**src/rtl/fpga_mip_pkg.sv**
```systemverilog
// Shared definitions for the binary-image packing path.
// Holds the default frame geometry, derived frame sizes and the packer FSM encoding.
// Frame-size helpers let each instance derive its own sizes from its parameters.
package fpga_mip_pkg;

  localparam int H_ACTIVE_DEF = 640;
  localparam int V_ACTIVE_DEF = 480;
  localparam int FRAME_PIXELS = H_ACTIVE_DEF * V_ACTIVE_DEF;
  localparam int FRAME_WORDS  = FRAME_PIXELS / 8;

  typedef enum logic {
    ST_IDLE = 1'b0,
    ST_PACK = 1'b1
  } pack_state_t;

  function automatic int frame_pixels(input int h, input int v);
    return h * v;
  endfunction

  function automatic int frame_words(input int h, input int v);
    return (h * v) / 8;
  endfunction

endpackage

```
**src/rtl/pix_shift8.sv**
```systemverilog
// Purpose: MSB-first serial-to-parallel shifter for binary pixels.
// Latency: next_byte is combinational; it covers the 7 stored pixels plus din.
// Backpressure: none; the register shifts only when shift_en is high.
// Ports: clk/rst, shift_en (accept din), din (pixel), next_byte (byte that din completes).
module pix_shift8 (
  input  logic       clk,
  input  logic       rst,
  input  logic       shift_en,
  input  logic       din,
  output logic [7:0] next_byte
);

  // Only seven bits are stored. The eighth pixel of a group is merged in
  // combinationally, so the byte is ready on the same edge that accepts it.
  logic [6:0] sr;

  assign next_byte = {sr, din};

  always_ff @(posedge clk or posedge rst) begin
    if (rst) begin
      sr <= '0;
    end else if (shift_en) begin
      sr <= {sr[5:0], din};
    end
  end

endmodule

```
**src/rtl/bin_frame_packer.sv**
```systemverilog
// Purpose: packs a binary pixel stream into 8-pixel words (MSB first) for the image RAM.
// Latency: a word is written 1 cycle after the pixel that completes it; frame_done pulses with the final write.
// Backpressure: none. pix_valid low holds all state; stray pixels between frames set the sticky err_overrun.
// Ports: pix_valid/pix_sof/pix_data in, err_clr in; wr_addr/wr_data/wren out; busy/frame_done/err_short/err_overrun out.
module bin_frame_packer
  import fpga_mip_pkg::*;
#(
  parameter int H_ACTIVE = H_ACTIVE_DEF,
  parameter int V_ACTIVE = V_ACTIVE_DEF,
  parameter int ADDR_W   = 16
) (
  input  logic              clk,
  input  logic              rst,
  input  logic              pix_valid,
  input  logic              pix_sof,
  input  logic              pix_data,
  input  logic              err_clr,
  output logic [ADDR_W-1:0] wr_addr,
  output logic [7:0]        wr_data,
  output logic              wren,
  output logic              busy,
  output logic              frame_done,
  output logic              err_short,
  output logic              err_overrun
);

  localparam int FRM_PIX = frame_pixels(H_ACTIVE, V_ACTIVE);
  localparam int CNT_W   = $clog2(FRM_PIX + 1);
  localparam logic [CNT_W-1:0] LAST_CNT = CNT_W'(FRM_PIX - 1);

  pack_state_t      state_q, state_d;
  logic [CNT_W-1:0] pix_cnt;     // pixels accepted so far in the current frame
  logic             frame_seen;  // a frame has completed since reset
  logic             accept_sof, accept_pix, stray_pix;
  logic             word_full, last_pix, shift_en;
  logic [7:0]       next_byte;

  always_comb begin
    state_d    = state_q;
    accept_sof = 1'b0;
    accept_pix = 1'b0;
    stray_pix  = 1'b0;
    case (state_q)
      ST_IDLE: begin
        if (pix_valid) begin
          if (pix_sof) begin
            accept_sof = 1'b1;
            state_d    = ST_PACK;
          end else begin
            stray_pix = 1'b1;
          end
        end
      end
      ST_PACK: begin
        if (pix_valid) begin
          if (pix_sof) begin
            // A restart keeps the FSM in PACK; the partial word is simply never written.
            accept_sof = 1'b1;
          end else begin
            accept_pix = 1'b1;
            if (pix_cnt == LAST_CNT) state_d = ST_IDLE;
          end
        end
      end
      default: state_d = ST_IDLE;
    endcase
  end

  // pix_cnt counts pixels before the current one, so its low 3 bits are the
  // position within the group and pix_cnt>>3 is the index of the word being filled.
  assign word_full = accept_pix && (pix_cnt[2:0] == 3'd7);
  assign last_pix  = accept_pix && (pix_cnt == LAST_CNT);
  assign shift_en  = accept_sof | accept_pix;
  assign busy      = (state_q == ST_PACK);

  pix_shift8 u_shift (
    .clk      (clk),
    .rst      (rst),
    .shift_en (shift_en),
    .din      (pix_data),
    .next_byte(next_byte)
  );

  always_ff @(posedge clk or posedge rst) begin
    if (rst) begin
      state_q     <= ST_IDLE;
      pix_cnt     <= '0;
      frame_seen  <= 1'b0;
      wr_addr     <= '0;
      wr_data     <= '0;
      wren        <= 1'b0;
      frame_done  <= 1'b0;
      err_short   <= 1'b0;
      err_overrun <= 1'b0;
    end else begin
      state_q    <= state_d;
      wren       <= word_full;
      frame_done <= last_pix;
      err_short  <= accept_sof && (state_q == ST_PACK);

      if (accept_sof) begin
        pix_cnt <= CNT_W'(1);
      end else if (accept_pix) begin
        pix_cnt <= last_pix ? '0 : pix_cnt + 1'b1;
      end

      if (word_full) begin
        wr_data <= next_byte;
        wr_addr <= ADDR_W'(pix_cnt >> 3);
      end

      if (last_pix) frame_seen <= 1'b1;

      // Setting wins over clearing when both happen in the same cycle.
      if (stray_pix && frame_seen) begin
        err_overrun <= 1'b1;
      end else if (err_clr) begin
        err_overrun <= 1'b0;
      end
    end
  end

endmodule

```
**config.mk**
```make
export PLATFORM = ihp-sg13g2
export DESIGN_NAME = bin_frame_packer
export DESIGN_NICKNAME = d
export VERILOG_FILES = /design/src/rtl/fpga_mip_pkg.sv /design/src/rtl/pix_shift8.sv /design/src/rtl/bin_frame_packer.sv
export SDC_FILE = /design/constraint.sdc
export NUM_CORES = 1
export LEC_CHECK = 0
export ABC_AREA = 1
export ABC_CLOCK_PERIOD_IN_PS = 1400
export BUFFER_PORTS_ARGS = -buffer_cell sg13g2_buf_2
export CAP_MARGIN = 20
export CORE_MARGIN = 30
export CORE_UTILIZATION = 56
export DETAILED_ROUTE_END_ITERATION = 7
export PLACE_DENSITY = 0.92
export SLEW_MARGIN = 30
export SYNTH_ARGS = -nofsm -noshare
export SYNTH_HDL_FRONTEND = slang
export SYNTH_SLANG_ARGS = --single-unit
```
**constraint.sdc**
```tcl
create_clock -name clk -period 1.4 [get_ports clk]
set_input_delay 0.07 -clock clk [delete_from_list [all_inputs] [get_ports clk]]
set_output_delay 0.07 -clock clk [all_outputs]
set_load 0.03 [all_outputs]
```
==> results of run 1 <==
[power breakdown]
group          internal, mW  switching, mW
combinational        0.0718          0.145
sequential             2.28         0.0301
clock                 0.237          0.310
total                  2.59          0.485
[flip-flops by register name (all words and copies together), names as in the netlist]
| register | count |
|---|---|
| err_overrun | 1 |
| busy | 1 |
| frame_done | 1 |
| frame_seen | 1 |
| pix_cnt | 19 |
| u_shift.sr | 7 |
| err_short | 1 |
| wr_addr | 16 |
| wren | 1 |
| wr_data | 8 |
[per-stage QoR]
stage / total power, mW / cells / area (um^2) / worst slack [ps] / utilization, %
floorplan: 2.48 / 247 / 4340 / 141 / -
global placement: 2.55 / 299 / 4790 / 186 / 63.1
detailed placement: 2.56 / 299 / 4790 / 41.1 / 63.1
CTS: 3.09 / 309 / 4940 / 42.5 / 65.0
global route: 3.16 / 312 / 4960 / 7.12 / 65.3
finish: 3.08 / 312 / 4960 / 75.0 / 65.3
[cells by family (layout without fill, tap and decap cells)]
family	count (synthesis)	in the layout	share of synthesized area, %
DFF	56	56	63.3
muxes	1	1	0.418
and+or+nand+nor	92	92	18.0
buffers and inverters	44	109	6.28
AOI/OAI and AO/OA	54	54	12.1
[layout by cell type, fill, tap and decap left out, types with 3 or more instances in the layout]
master    netlist  routed
inv_1          32      32
inv_2           3       3
nor3_1          4       4
o21ai_1        36      36
buf_1           7      23
nand3_1        10      10
dfrbpq_1       56      56
a21oi_1         9       9
a22oi_1         3       3
buf_4           1      11
buf_2           0      38
a221oi_1        3       3
nor2_1         13      13
nand2_2         3       3
nor3_2          5       5
nand2_1        47      47
nand4_1         4       4
[critical path: cells and delay by family (launching register included)]
| kind | cells | cell delay [ps] |
|---|---|---|
| flip-flops | 1 | 210 |
| buffers and inverters | 1 | 90 |
| AND/OR/NAND/NOR | 7 | 900 |
[final cells by class]
cell class | instances | share of cell area (%)
Timing Repair Buffer | 64 | 11.2
Inverter | 36 | 4.17
Multi-Input combinational cell | 147 | 26.6
Sequential cell | 56 | 55.3
Clock buffer | 9 | 2.63
[worst paths after layout]
kind / from / to / slack [ps] / cells past startpoint
max in group asynchronous: rst / pix_cnt[13]$_DFFE_PP0P_ / 820 / 4
hold / removal: pix_sof / pix_cnt[5]$_DFFE_PP0P_ / 30 / 2
min in group asynchronous: rst / u_shift.sr[2]$_DFFE_PP0P_ / 170 / 2
setup / recovery: pix_cnt[10]$_DFFE_PP0P_ / pix_cnt[18]$_DFFE_PP0P_ / 70 / 8
hold reg to reg: wr_data[6]$_DFFE_PP0P_ / wr_data[6]$_DFFE_PP0P_ / 290 / 2
setup reg to reg: pix_cnt[10]$_DFFE_PP0P_ / pix_cnt[18]$_DFFE_PP0P_ / 70 / 8
[routing by layer]
metal | vias up | track usage, %
Metal5 | - | 0
Metal4 | 0 | 0
Metal3 | 29 | 7.45
Metal2 | 829 | 12.2
Metal1 | 990 | -
[timing repair]
item / CTS / global route
setup buffers: 0 / 3
hold endpoints to repair: 1 / 0
hold buffers: 1 / 0
setup endpoints to repair: 0 / 4
==> impl_results.md, run 1 <==
* Tightest Pin Transition at 238 ps
* Max-fanout violation count at 0
* First-pass GRT wire length at 11.9 mm
* DRT Metal2 WL at 4.02 mm
* N_diodes at 0
* CP Cell Sequence: inv_1 -> nor3_2 -> nand4_1 -> nor3_2 -> nand3_1 -> nand2_1 -> nand3_1 -> nand2_1
* FF+latch area at 2740 um^2
* Register area share after synthesis at 63.3%
* Post-synth top flop: dfrbpq_1
* Max_slew headroom at 90.5%
* Initial antenna violation count at 0
* Metal4 Wirelength at 135 um
* Top cell type's share of synthesized area at 63.3%
* CP Class: register to register
* Hold slack at 27.1 ps
* Clock Tree Buf Depth at 2
* Worst-path clk slew at 50 ps
* Vias in the first global route at 1896
* DRT iter0 DRCs at 86
* Wire length per cell at 23.9 um
* CP Capture Type: register
* Largest net degree at the start of global routing at 9
* Maximum VDD drop at 12.0 mV
* RSZ-0062 raised after global routing: false
* Most frequent cells after synthesis: 56 x dfrbpq_1, 47 x nand2_1, 36 x o21ai_1, 32 x inv_1, 13 x nor2_1
* All-Layer GR Usage at 4.78%
* Max Slew Vio Count at 0
* Clock Latency Late Sink at 230 ps
* CP required at 1520 ps
* Tap Count at 0
* Clock skew at 7.00 ps
* Metal3 routed WL at 3.30 mm
* Top-count cell post-synth: dfrbpq_1
* Minimum clock period at 1330 ps
* Peak per-stage delay on the critical path at 210 ps
* Drc violations at 0
* Fill cell count at 374
* Vias per cell at 5.92
* Final Wtd Congestion at 0.511
* Row cnt at 23
* Syn-to-layout area delta at 14.4%
* CP Launch Type: register
* Max Used Layer: Metal4
* Maximum capacitance violations at 0
* Die Wd at 148 um
* #FFs+latches synth at 56
* Syn Area/Cell at 17.6 um^2
* Nets@finish at 320
* Slowest-stage cell, CP: dfrbpq_1
* CORE AREA at 7600 um^2
* Antenna viol nets, final at 0
* Clk root buf: buf_4
* Synth cell types at 24
* Syn Inst Count at 247
* Setup_tns at 0 ps
* Num ports at 35
* Post_cts resized at 0
* Synthesis Warnings at 1
* Number of I/O port buffers at 34
* Multi-input logic area at 1320 um^2
* Share of cells above drive strength 1 at 20.5%
* Final setup fails at 0
* DP HPWL at 5.94 mm
* Max Clock Freq at 755 MHz
* PwrDens at 620 nW/um^2
* Worst Hold Class: primary input to register
* H-tree levels at 3
* Die height at 148 um
* Post-synth net total at 253
* CTS tree: built
* Die area at 21900 um^2
* Final hold vios at 0
* WP data arrival at 1440 ps
* Grt total ovfl at 0
* Via count at 1848
* Fin crit share at 94.6%
* Final Routed Wirelength at 7.46 mm
* CTS buffer count at 9
* CTS sink cnt at 56
* DRT Pass-1 Iters at 4
* Starting Density at 57.1%
* CP max FO at 5
* Status: finished, final reports clean
* Leakage power at 189 nW
* Area contributors post-synth: dfrbpq_1 63%, nand2_1 7.9%, o21ai_1 7.5%
* Post-synthesis cell area at 4340 um^2
* Synth area leader: dfrbpq_1
No activity file was read; power rests on OpenSTA's default activity.
==> run 2: changes to the inputs <==
CORE_MARGIN = default   (was 30)
GPL_ROUTABILITY_DRIVEN = 0   (was default)
==> impl_results.md, run 2 (synthesized netlist as in run 1, its figures left out) <==
* Setup_tns at 0 ps (unchanged)
* Gate power share at 7.2% (+0.2 points)
* Reg2reg setup slack at 30 ps (-40 ps)
* Final Power at 3.08 mW (+0.25%)
* Tap Count at 0 (unchanged)
* All-Layer GR Usage at 6.81% (+2.0 points)
* Switching Power at 487 uW (+0.39%)
* Nets@finish at 327 (+2.2%)
* H-tree levels at 3 (unchanged)
* DRT Pass-1 Iters at 4 (unchanged)
* Die Wd at 123 um (-17%)
* Vias in the first global route at 1924 (+1.5%)
* Largest net degree at the start of global routing at 9 (unchanged)
* Num ports at 35 (unchanged)
* Final hold vios at 0 (unchanged)
* Buf+Inv Stages, Crit Path at 1 (unchanged)
* Clk root buf: buf_4
* Worst Hold Class: primary input to register
* Tightest Pin Transition at 214 ps (-23.5 ps)
* Status: finished, final reports clean
* Vias per cell at 6.14 (+3.7%)
* Die height at 123 um (-17%)
* Row cnt at 22 (-4.3%)
* Final Routed Wirelength at 7.64 mm (+2.4%)
* Metal4 Wirelength at 516 um (+280%)
* Placed Cells incl. Taps at 296 (-1.0%)
* CTS buffer count at 9 (unchanged)
* CP Launch Type: register
* Grt total ovfl at 0 (unchanged)
* Hold slack at 39.2 ps (+12.1 ps)
* Maximum VDD drop at 5.97 mV (-50%)
* Share of cells above drive strength 1 at 21.3% (+0.80 points)
* Fin crit share at 97.7% (+3.1 points)
* Via count at 1959 (+6.0%)
* Final Core Density at 69.3% (+4.0 points)
* N_diodes at 0 (unchanged)
* Clk pwr share at 17.8% (about the same)
* Commonest non-fill, non-tap cell in the layout: dfrbpq_1
* Sw Ratio at 15.8% (+0.022 points)
* Maximum capacitance violations at 0 (unchanged)
* Clock Tree Buf Depth at 2 (unchanged)
* Cell Int Power at 2.60 mW (+0.22%)
* Metal3 routed WL at 3.23 mm (-2.2%)
* Initial antenna violation count at 0 (unchanged)
* Clock Latency Late Sink at 240 ps (about the same)
* Clock skew at 7.45 ps (+0.454 ps)
* WP data arrival at 1480 ps (+40 ps)
* CORE AREA at 7260 um^2 (-4.3%)
* Final setup fails at 0 (unchanged)
* CP Class: register to register
* Starting Density at 59.7% (+2.6 points)
* Syn-to-layout area delta at 16.1%
* CP required at 1510 ps (about the same)
* Antenna viol nets, final at 0 (unchanged)
* Drc violations at 0 (unchanged)
* Minimum clock period at 1370 ps (+42.9 ps)
* CP max FO at 5 (unchanged)
* DP HPWL at 5.66 mm (-4.6%)
* DRT iter0 DRCs at 176 (+100%)
* Top flop regs: pix_cnt (19), wr_addr (16), wr_data (8)
* Largest reg by FF count: pix_cnt
* Max Clock Freq at 731 MHz (-3.1%)
* Non-Filler Instances at 319 (+2.2%)
* Most frequent cells in the layout: 53 x dfrbpq_1, 45 x nand2_1, 36 x o21ai_1
* First-pass GRT wire length at 11.8 mm (-0.85%)
* CTS tree: built
* Worst-path clk slew at 50 ps (about the same)
* Die area at 15100 um^2 (-31%)
* PwrDens at 612 nW/um^2 (-1.3%)
* Peak per-stage delay on the critical path at 220 ps (about the same)
* Number of flip-flops in the largest register at 19 (unchanged)
* CP Cell Sequence: nand2_2 -> nor3_2 -> nand4_1 -> nor3_2 -> nand2_2 -> nor2_2 -> buf_1 -> o21ai_1
* CTS sink cnt at 56 (unchanged)
* Crit-path leading delay family: simple AND/OR/NAND/NOR gates
* Slowest-stage cell, CP: dfrbpq_1
* Wire length per cell at 23.9 um (+0.15%)
* Max_slew headroom at 91.5% (+0.94 points)
* Max-fanout violation count at 0 (unchanged)
* CP Capture Type: register
* DRT Metal2 WL at 3.87 mm (-3.7%)
* Number of I/O port buffers at 34 (unchanged)
* Max Slew Vio Count at 0 (unchanged)
* Leakage power at 168 nW (-11%)
* Reg power frac at 75.1% (about the same)
==> run 2: worst paths after layout <==
check / depth (start not counted) / endpoint / from
min in group asynchronous: 2 / wr_addr[14]$_DFFE_PP0P_ / rst
setup reg to reg: 8 / pix_cnt[16]$_DFFE_PP0P_ / pix_cnt[6]$_DFFE_PP0P_
max in group asynchronous: 4 / pix_cnt[5]$_DFFE_PP0P_ / rst
hold / removal: 2 / pix_cnt[1]$_DFFE_PP0P_ / pix_valid
setup / recovery: 8 / pix_cnt[16]$_DFFE_PP0P_ / pix_cnt[6]$_DFFE_PP0P_
hold reg to reg: 2 / pix_cnt[2]$_DFFE_PP0P_ / pix_cnt[2]$_DFFE_PP0P_
==> run 2: per-stage QoR <==
stage / worst slack (ps) / area [um^2]
2_1_floorplan: 141 / 4340
3_3_place_gp: 199 / 4780
3_5_place_dp: 79.7 / 4780
4_1_cts: 60.3 / 4920
5_1_grt: -54.3 / 5030
6_report: 32.0 / 5030
==> run 2: layout make-up <==
cell class / instances / area (um^2)
sequential: 56 / 2750
fill: 331 / 2230
inverter: 36 / 210
clock buffer: 9 / 131
timing repair buffer: 71 / 617
multi-input combinational: 147 / 1330
==> run 2: repair_timing <==
action	CTS	global route
hold endpoints to repair	1	0
gates resized for setup	0	7
setup buffers	0	13
endpoints found under the setup margin	0	3
hold buffers	1	0
==> run 2: routing by layer <==
layer	vias to the layer above	global-route usage [%]	part of all wire [%]
Metal1	998	-	-
Metal2	866	17.2	51
Metal3	92	10.8	42
Metal4	3	0	6.8
Metal5	-	0	0.22
==> run 2: power by group through the flow <==
stage                     sequential [mW]  clock, mW  combinational [mW]
final                                2.31      0.548               0.221
after global placement               2.34          0               0.207
after CTS                            2.31      0.565               0.217
after floorplan                      2.38          0              0.0936
after global routing                 2.32      0.629               0.242
after detailed placement             2.34          0               0.214
